===== src/rtl/ahb_mst_seq.sv =====
`default_nettype none
// ============================================================================
// Module   : ahb_mst_seq
// Brief    : Single-command transfer sequencer in front of an AHB master
//            interface. It paces beats, buffers write data and rewinds on retry.
// Revision : 1.0 - initial release
// ============================================================================
module ahb_mst_seq #(
   parameter int LEN_W    = 8,
   parameter int WF_DEPTH = 4
) (
   input  logic             HCLK,
   input  logic             HRST,
   input  logic             CmdValid,
   output logic             CmdReady,
   input  logic             CmdWrite,
   input  logic [2:0]       CmdSize,
   input  logic [31:0]      CmdAddr,
   input  logic [LEN_W-1:0] CmdLen,
   input  logic             WrValid,
   input  logic [31:0]      WrData,
   output logic             WrReady,
   output logic             RdValid,
   output logic [31:0]      RdData,
   output logic             Done,
   output logic             Active,
   output logic             Request,
   output logic             Burst,
   output logic             Busy,
   output logic             Write,
   output logic [2:0]       Size,
   output logic [31:0]      Addr,
   output logic [31:0]      DataIn,
   input  logic [31:0]      DataOut,
   input  logic             Grant,
   input  logic             Okay,
   input  logic             Retry
);

   localparam int               c_AW       = $clog2(WF_DEPTH);
   localparam logic [1:0]       c_ST_IDLE  = 2'd0;
   localparam logic [1:0]       c_ST_RUN   = 2'd1;
   localparam logic [1:0]       c_ST_DRAIN = 2'd2;
   localparam logic [c_AW-1:0]  c_PTR_ONE  = 1;
   localparam logic [c_AW:0]    c_CNT_ONE  = 1;
   localparam logic [c_AW:0]    c_CNT_FULL = (c_AW+1)'(WF_DEPTH);
   localparam logic [LEN_W-1:0] c_LEN_ONE  = 1;

   logic [1:0]       r_state;
   logic             r_write;
   logic [2:0]       r_size;
   logic [31:0]      r_addr;
   logic [LEN_W-1:0] r_len;
   logic [LEN_W-1:0] r_issue;
   logic [LEN_W-1:0] r_ack;
   logic             r_done;
   logic             r_rd_valid;
   logic [31:0]      r_rd_data;

   logic [31:0]      r_mem [0:WF_DEPTH-1];
   logic [c_AW-1:0]  r_wptr;
   logic [c_AW-1:0]  r_rptr;
   logic [c_AW:0]    r_cnt;

   logic             w_idle;
   logic             w_run;
   logic             w_active;
   logic             w_req;
   logic             w_grant;
   logic             w_okay;
   logic             w_retry;
   logic             w_finish;
   logic             w_busy;
   logic             w_wr_ready;
   logic             w_push;
   logic             w_pop;
   logic [LEN_W-1:0] w_outstanding;
   logic [LEN_W-1:0] w_ack_nxt;
   logic [LEN_W-1:0] w_issue_nxt;
   logic [1:0]       w_sz;
   logic [31:0]      w_addr;

   assign w_idle   = (r_state == c_ST_IDLE);
   assign w_run    = (r_state == c_ST_RUN);
   assign w_active = ~w_idle;

   // Bus events outside their legal window are dropped so that
   // AckCnt <= IssueCnt <= Len always holds.
   assign w_req   = w_run & (r_issue < r_len);
   assign w_grant = Grant & w_req;
   assign w_okay  = Okay & w_active & (r_ack < r_issue);
   assign w_retry = Retry & w_active;

   assign w_outstanding = r_issue - r_ack;
   assign w_ack_nxt     = w_okay ? (r_ack + c_LEN_ONE) : r_ack;
   assign w_issue_nxt   = w_retry ? w_ack_nxt
                        : (w_grant ? (r_issue + c_LEN_ONE) : r_issue);
   assign w_finish      = w_okay & (w_ack_nxt == r_len);

   // A word is needed beyond those already owed to outstanding beats.
   assign w_busy = r_write & w_run & (32'(r_cnt) <= 32'(w_outstanding));

   assign w_wr_ready = (r_cnt != c_CNT_FULL);
   assign w_push     = WrValid & w_wr_ready;
   assign w_pop      = w_okay & r_write & (r_cnt != '0);

   always_comb begin
      w_sz = 2'd2;
      case (r_size)
         3'b000:  w_sz = 2'd0;
         3'b001:  w_sz = 2'd1;
         default: w_sz = 2'd2;
      endcase
   end

   assign w_addr = r_addr + (32'(r_ack) << w_sz);

   always_ff @(posedge HCLK) begin
      if (HRST) begin
         r_state    <= c_ST_IDLE;
         r_write    <= 1'b0;
         r_size     <= 3'b000;
         r_addr     <= '0;
         r_len      <= '0;
         r_issue    <= '0;
         r_ack      <= '0;
         r_done     <= 1'b0;
         r_rd_valid <= 1'b0;
         r_rd_data  <= '0;
      end else begin
         r_done     <= 1'b0;
         r_rd_valid <= w_okay & ~r_write;
         if (w_okay & ~r_write) begin
            r_rd_data <= DataOut;
         end
         case (r_state)
            c_ST_IDLE: begin
               if (CmdValid) begin
                  r_write <= CmdWrite;
                  r_size  <= CmdSize;
                  r_addr  <= CmdAddr;
                  r_len   <= CmdLen;
                  r_issue <= '0;
                  r_ack   <= '0;
                  if (CmdLen == '0) begin
                     r_done <= 1'b1;
                  end else begin
                     r_state <= c_ST_RUN;
                  end
               end
            end
            default: begin
               r_issue <= w_issue_nxt;
               r_ack   <= w_ack_nxt;
               // A retry in DRAIN rewinds IssueCnt below Len, landing back in RUN.
               if (w_finish) begin
                  r_done  <= 1'b1;
                  r_state <= c_ST_IDLE;
               end else if (w_issue_nxt == r_len) begin
                  r_state <= c_ST_DRAIN;
               end else begin
                  r_state <= c_ST_RUN;
               end
            end
         endcase
      end
   end

   always_ff @(posedge HCLK) begin
      if (HRST) begin
         r_wptr <= '0;
         r_rptr <= '0;
         r_cnt  <= '0;
      end else begin
         if (w_push) begin
            r_wptr <= r_wptr + c_PTR_ONE;
         end
         if (w_pop) begin
            r_rptr <= r_rptr + c_PTR_ONE;
         end
         case ({w_push, w_pop})
            2'b10:   r_cnt <= r_cnt + c_CNT_ONE;
            2'b01:   r_cnt <= r_cnt - c_CNT_ONE;
            default: r_cnt <= r_cnt;
         endcase
      end
   end

   always_ff @(posedge HCLK) begin
      if (w_push) begin
         r_mem[r_wptr] <= WrData;
      end
   end

   assign CmdReady = w_idle;
   assign Active   = w_active;
   assign WrReady  = w_wr_ready;
   assign RdValid  = r_rd_valid;
   assign RdData   = r_rd_data;
   assign Done     = r_done;
   assign Request  = w_req;
   assign Burst    = (r_len > c_LEN_ONE);
   assign Busy     = w_busy;
   assign Write    = r_write;
   assign Size     = r_size;
   assign Addr     = w_addr;
   assign DataIn   = r_mem[r_rptr];

endmodule
`default_nettype wire

===== config.mk =====
export PLATFORM = ihp-sg13g2
export DESIGN_NAME = ahb_mst_seq
export DESIGN_NICKNAME = d
export VERILOG_FILES = /design/src/rtl/ahb_mst_seq.sv
export SDC_FILE = /design/constraint.sdc
export NUM_CORES = 1
export LEC_CHECK = 0
export ABC_AREA = 1
export BUFFER_PORTS_ARGS = -buffer_cell sg13g2_buf_2
export CORE_ASPECT_RATIO = 1.2
export CORE_MARGIN = 20
export CORE_UTILIZATION = 35
export DETAILED_ROUTE_END_ITERATION = 6
export SLEW_MARGIN = 10
export SYNTH_ARGS = -nofsm -noshare
export SYNTH_HDL_FRONTEND = slang
export SYNTH_SLANG_ARGS = --single-unit

===== constraint.sdc =====
create_clock -name HCLK -period 3.2 [get_ports HCLK]
set_clock_uncertainty 0.05 [all_clocks]
set_input_delay 0.64 -clock HCLK [delete_from_list [all_inputs] [get_ports HCLK]]
set_output_delay 0.64 -clock HCLK [all_outputs]
set_load 0.005 [all_outputs]

==> impl_metrics.json, run 1 <==
{
  "dieWidth_um": 269,
  "slowest_delay_ps": 180,
  "fin_area_sq_um": 27700,
  "ys_seq_area_share_pct": 52.0,
  "clk_pin_slew_ps": 20,
  "antenna_left": 0,
  "io_pins": 223,
  "wl_um": 48500,
  "hold_buffers": 0,
  "cts_root_buf": "buf_8",
  "cp_max_fo": 6,
  "first_pass_iters": 5,
  "status": "finished, final reports clean",
  "io_buffers": 222,
  "endpoint_kind": "primary output",
  "fin_cells": 2037,
  "cellLeakagePower_nw": 2230,
  "syn2layout_area_growth_pct": 26.2,
  "antenna_cells": 0,
  "cts_tree": "done",
  "timing.final.crit_period_ps": 3130,
  "hold_viol": 0,
  "wl_per_cell_um": 23.8,
  "grt_max_degree": 9,
  "dp_cells": 1971,
  "synth.ff_latch_count": 233,
  "synth_warnings": 1,
  "fanout_violations": 0,
  "hold_class": "register to register",
  "p_per_area_nw_per_um2": 294,
  "critPathSlowestCell": "dfrbpq_2",
  "synthCells": 1493,
  "cap_violations": 0,
  "drt_iter0_drc": 490,
  "grt_overflow_total": 0,
  "fin_hold_ws_ps": 236,
  "slew_violations": 0,
  "crit_top_cell": "nand2_2",
  "clk_path_buf_depth": 3,
  "tightestPinTransition_ps": 420,
  "path_cells": "nor2_2 > buf_1 > nand3_1 > nand3_1 > a21oi_2 > nand2_2 > nand3_1 > nand2_2 > nand2_2 > nand2_2 > nand2_2 > nand2_2 > nand3_1 > nand2_2 > nand4_1 > buf_2 > nor3_2 > nand4_1 > buf_2 > nor2_2 > nand3_1 > nand2_1 > nand2_1 > buf_2",
  "die_area_sq_um": 84500,
  "grt_antenna_before_repair": 0,
  "die_h_um": 314,
  "drive_gt1_share_pct": 15.7,
  "rsz0062_at_grt": "yes",
  "crit_arrival_ps": 2440,
  "drc": 0,
  "gp_congestion": 0.613,
  "worst_slack_ps": 69.3,
  "post_drt_via_cell_ratio": 5.44,
  "vdd_drop_max_mv": 5.90,
  "core_sq_um": 61300,
  "placed_cell_area_sq_um": 25800,
  "n_tap_cell": 0,
  "first_global_vias": 11241,
  "hpwl_um": 39300,
  "grt_pass1_wl_um": 74000,
  "cts_made_buffers": 39,
  "start_util_pct": 35.8,
  "relSlewSlack_pct": 83.2,
  "worstPathRequired_ps": 2510,
  "ys_types": 30,
  "post-place-ws_ps": 104,
  "crit_buf_inv": 4,
  "startpoint_type": "register",
  "grt_use_total_pct": 7.39,
  "syn_area_per_cell_sq_um": 14.7,
  "cts.sinks": 233,
  "setup_violations": 0,
  "fin_crit_sh_pct": 97.8,
  "ctsHtreeMaxLevel": 3,
  "insertion_delay_ps": 300,
  "tns_ps": 0,
  "vias": 11084,
  "layout.nets": 2150,
  "clock.fmax_mhz": 319,
  "netlist_area_sq_um": 22000,
  "num_rows": 71,
  "path_delay_family": "simple AND/OR/NAND/NOR gates",
  "path_class": "register to primary output"
}
## sequential cells by signal, indices dropped and copies added, names as in the netlist, named ones only
name,cells
r_wptr,2
RdValid,1
Size,3
r_rptr,2
Done,1
r_ack,8
r_issue,8
r_addr,32
r_len,8
r_state,2
Write,1
RdData,32
r_mem,128
r_cnt,3
## final timing paths
kind | start | end | slack (ps) | depth (start not counted)
worst min-delay path | RdData[15] | RdData[15] | 240 | 2
worst max register to register | r_ack[0] | r_state[1] | 640 | 23
worst min register to register | RdData[15] | RdData[15] | 240 | 2
worst max-delay path | Size[2] | Addr[30] | 70 | 24
## layout make-up
type,count,area (sq um)
flip-flops and latches,233,11400
inverters,158,867
fillers,3753,33600
repair buffers,369,3110
clock inverters,1,5.44
clock buffers,42,1710
tie cells,233,1690
multi-input cells,1001,8920
## Yosys cell counts
cell type  instances  area share [%]
a21o_1             3            0.17
a21oi_1          171             7.1
a21oi_2            3            0.20
a221oi_1           3            0.20
a22oi_1           47             2.3
and2_1             3            0.12
buf_1             88             2.9
buf_2              6            0.25
buf_4              3            0.20
buf_8              3            0.32
dfrbpq_1         233              52
inv_1            157             3.9
inv_4              1           0.050
nand2_1          307              10
nand2_2           17            0.84
nand2b_1           5            0.21
nand3_1           56             2.3
nand3b_1           2            0.12
nand4_1            9            0.45
nor2_1            71             2.3
nor2_2            10            0.50
nor2b_1           14            0.58
nor3_1            12            0.50
nor3_2             5            0.37
nor4_1             6            0.30
o21ai_1          214             8.8
or4_1              1           0.066
tiehi              1           0.033
xnor2_1           32             2.1
xor2_1            10            0.66
## power breakdown
group	total (mW)	internal [mW]	switching (mW)
registers	4.74	4.57	0.172
logic	0.837	0.357	0.479
clock network	2.57	1.70	0.871
## per-layer routing
layer / global-route usage [%] / wire length (um)
Metal2: 16.9 / 23900
Metal3: 12.9 / 23400
Metal4: 0.0818 / 1210
Metal5: 0 / 0
## worst min-delay path, delay by kind of cell (launching register included)
kind	cells	cell delay (ps)
buf+inv	1	30
flops	1	170
compound gates	1	50
## metrics by stage
| step | util, % | total power, mW |
|---|---|---|
| after floorplan | - | 5.23 |
| after global placement | 42.0 | 5.56 |
| after detailed placement | 42.0 | 5.59 |
| after CTS | 45.0 | 8.20 |
| after global routing | 45.2 | 8.46 |
| final | 45.2 | 8.15 |
## layout by cell type, fill, tap and decap left out, drive strengths merged, types with 9 or more instances in the layout
| cell | instances |
|---|---|
| a21oi | 174 |
| a22oi | 47 |
| buf | 411 |
| dfrbpq | 233 |
| inv | 159 |
| nand2 | 324 |
| nand3 | 56 |
| nand4 | 9 |
| nor2 | 81 |
| nor2b | 14 |
| nor3 | 17 |
| o21ai | 214 |
| tiehi | 233 |
| xnor2 | 32 |
| xor2 | 10 |
## repair_timing
action | in CTS | in global routing
hold endpoints to repair | 0 | 0
endpoints found under the setup margin | 11 | 13
setup buffers | 9 | 14
pin swaps | 7 | 12
resized for setup | 9 | 8
## logic make-up (layout without fill, tap and decap cells)
family | count (synthesis) | in the layout | share of synthesized area (%)
buffers and inverters | 258 | 570 | 7.61
other | 1 | 233 | 0.0330
XOR/XNOR | 42 | 42 | 2.77
AND/OR/NAND/NOR | 518 | 518 | 18.8
AO/OA/AOI/OAI | 441 | 441 | 18.8
flip-flops | 233 | 233 | 52.0
Power figures use the tool's default switching activity.
==> run 2: changes to the inputs <==
- CTS_BUF_LIST: unset -> sg13g2_buf_8
==> run 2 against run 1 <==
  * Count of clock-buffer cells in the layout shrank 1
  * Global-route usage hardly changed
  * Die area unchanged
  * Non-clock buffer count is 2 lower
  * Design area fell by 2.7%
  * Largest power group unchanged
  * Power shrank 11%
  * Worst setup slack better by 12 ps
  * Largest cell class unchanged
  * Sequential power about the same
  * Routed wire length grew 0.85%
  * Flip-flop and latch count did not move
==> impl_metrics.json, run 2 (synthesized netlist as in run 1, its figures left out) <==
{
  "status": "finished, final reports clean",
  "hold_buffers": 0,
  "hold_class": "register to register",
  "startpoint_type": "register",
  "hold_viol": 0,
  "grt_overflow_total": 0,
  "cts_made_buffers": 39,
  "core_sq_um": 61300,
  "mostFrequentLayoutCells": "nand2_1, tiehi, dfrbpq_1, buf_2, o21ai_1",
  "clk_pin_slew_ps": 30,
  "ctsHtreeMaxLevel": 3,
  "drc": 0,
  "io_buffers": 222,
  "cp_max_fo": 6,
  "grt_max_degree": 9,
  "fin_crit_sh_pct": 97.5,
  "largest_reg_flops": 128,
  "drt_iter0_drc": 547,
  "top_register": "r_mem",
  "final_common_cell": "nand2_1",
  "slew_violations": 0,
  "io_pins": 223,
  "die_area_sq_um": 84500,
  "path_class": "register to primary output",
  "n_tap_cell": 0,
  "tightestPinTransition_ps": 430,
  "hpwl_um": 39300,
  "num_rows": 71,
  "timing.final.crit_period_ps": 3120,
  "gp_congestion": 0.613,
  "dp_cells": 1971,
  "nFillCells": 3826,
  "drive_gt1_share_pct": 15.7,
  "fin_cells": 2036,
  "cts_root_buf": "buf_8",
  "cap_violations": 0,
  "antenna_cells": 0,
  "cts.sinks": 233,
  "grtUsagemetal4_pct": 0.0818,
  "first_global_vias": 11245,
  "tns_ps": 0,
  "first_pass_iters": 5,
  "grt_pass1_wl_um": 74400,
  "fin_hold_ws_ps": 237,
  "use_metal3_pct": 12.9,
  "worstPathRequired_ps": 2510,
  "layout.nets": 2148,
  "vdd_drop_max_mv": 4.56,
  "insertion_delay_ps": 290,
  "post_drt_via_cell_ratio": 5.44,
  "clk_path_buf_depth": 3,
  "gr-usage-metal2_pct": 17.2,
  "wl_um": 48900,
  "die_h_um": 314,
  "syn2layout_area_growth_pct": 22.8,
  "relSlewSlack_pct": 82.9,
  "setup_violations": 0,
  "rsz0062_at_grt": "yes",
  "cellLeakagePower_nw": 2250,
  "endpoint_kind": "primary output",
  "dieWidth_um": 269,
  "crit_arrival_ps": 2430,
  "start_util_pct": 35.8,
  "grt_use_total_pct": 7.44,
  "fanout_violations": 0,
  "wl_per_cell_um": 24.0,
  "grt_antenna_before_repair": 0,
  "p_per_area_nw_per_um2": 270,
  "top_usage_layer": "Metal2",
  "clock.fmax_mhz": 321,
  "vias": 11074,
  "cts_tree": "done",
  "antenna_left": 0
}
[run 2: power breakdown]
part           internal (mW)  switching, mW
Clock                  0.950          0.766
Combinational          0.356          0.482
Sequential              4.56          0.172
[run 2: metrics by stage]
| step | total power [mW] | util (%) | setup slack, ps | cell area [sq um] |
|---|---|---|---|---|
| 6_report | 7.29 | 44.0 | 81.4 | 27000 |
| 5_1_grt | 7.59 | 44.0 | -175 | 27000 |
| 4_1_cts | 7.32 | 43.8 | 1.62 | 26800 |
| 3_5_place_dp | 5.59 | 42.0 | 104 | 25800 |
| 3_3_place_gp | 5.56 | 42.0 | 194 | 25800 |
| 2_1_floorplan | 5.23 | - | 567 | 23700 |
[run 2: layer usage]
layer,up-vias,share of wire [%],routed length (um)
Metal5,-,0,0
Metal4,0,2.1,1020
Metal3,175,48,23500
Metal2,4945,50,24400
Metal1,5954,-,-
[run 2: what timing repair did]
action | in CTS | in global routing
setup buffers | 9 | 12
endpoints found under the setup margin | 11 | 15
pin swaps | 7 | 12
gates resized for setup | 6 | 11
[run 2: final timing paths]
path	from	end	slack, ps	depth (start not counted)
worst max-delay path	Size[1]	Addr[30]	80	26
worst min-delay path	RdData[6]	RdData[6]	240	2
worst max register to register	r_ack[0]	r_state[1]	620	23
worst min register to register	RdData[6]	RdData[6]	240	2
[run 2: area by class of cell]
class	instances	area (sq um)	share of cell area [%]
sequential	233	11400	42.3
clock buffer	41	967	3.58
multi-input combinational	1001	8920	33.1
timing repair buffer	367	3090	11.5
tie	233	1690	6.27
inverter	158	867	3.21
clock inverter	3	23.6	0.0874
[run 2: worst max-delay path, stage by stage (launching register included)]
cell	delay [ps]
dfrbpq_2	190
nor2_2	130
nand2_2	120
buf_1	100
nor2_2	50
nor3_2	40
inv_2	40
nor2_2	40
inv_1	40
nand2_2	60
nor2_2	70
nand2_2	60
nand2_2	40
nand2_2	50
nand2_2	30
nand3_1	100
nand2_2	50
nand4_1	90
buf_2	110
nor3_2	90
nand4_1	100
buf_2	140
nor2_2	120
nand3_1	100
nand2_1	50
nand2_1	50
buf_2	80
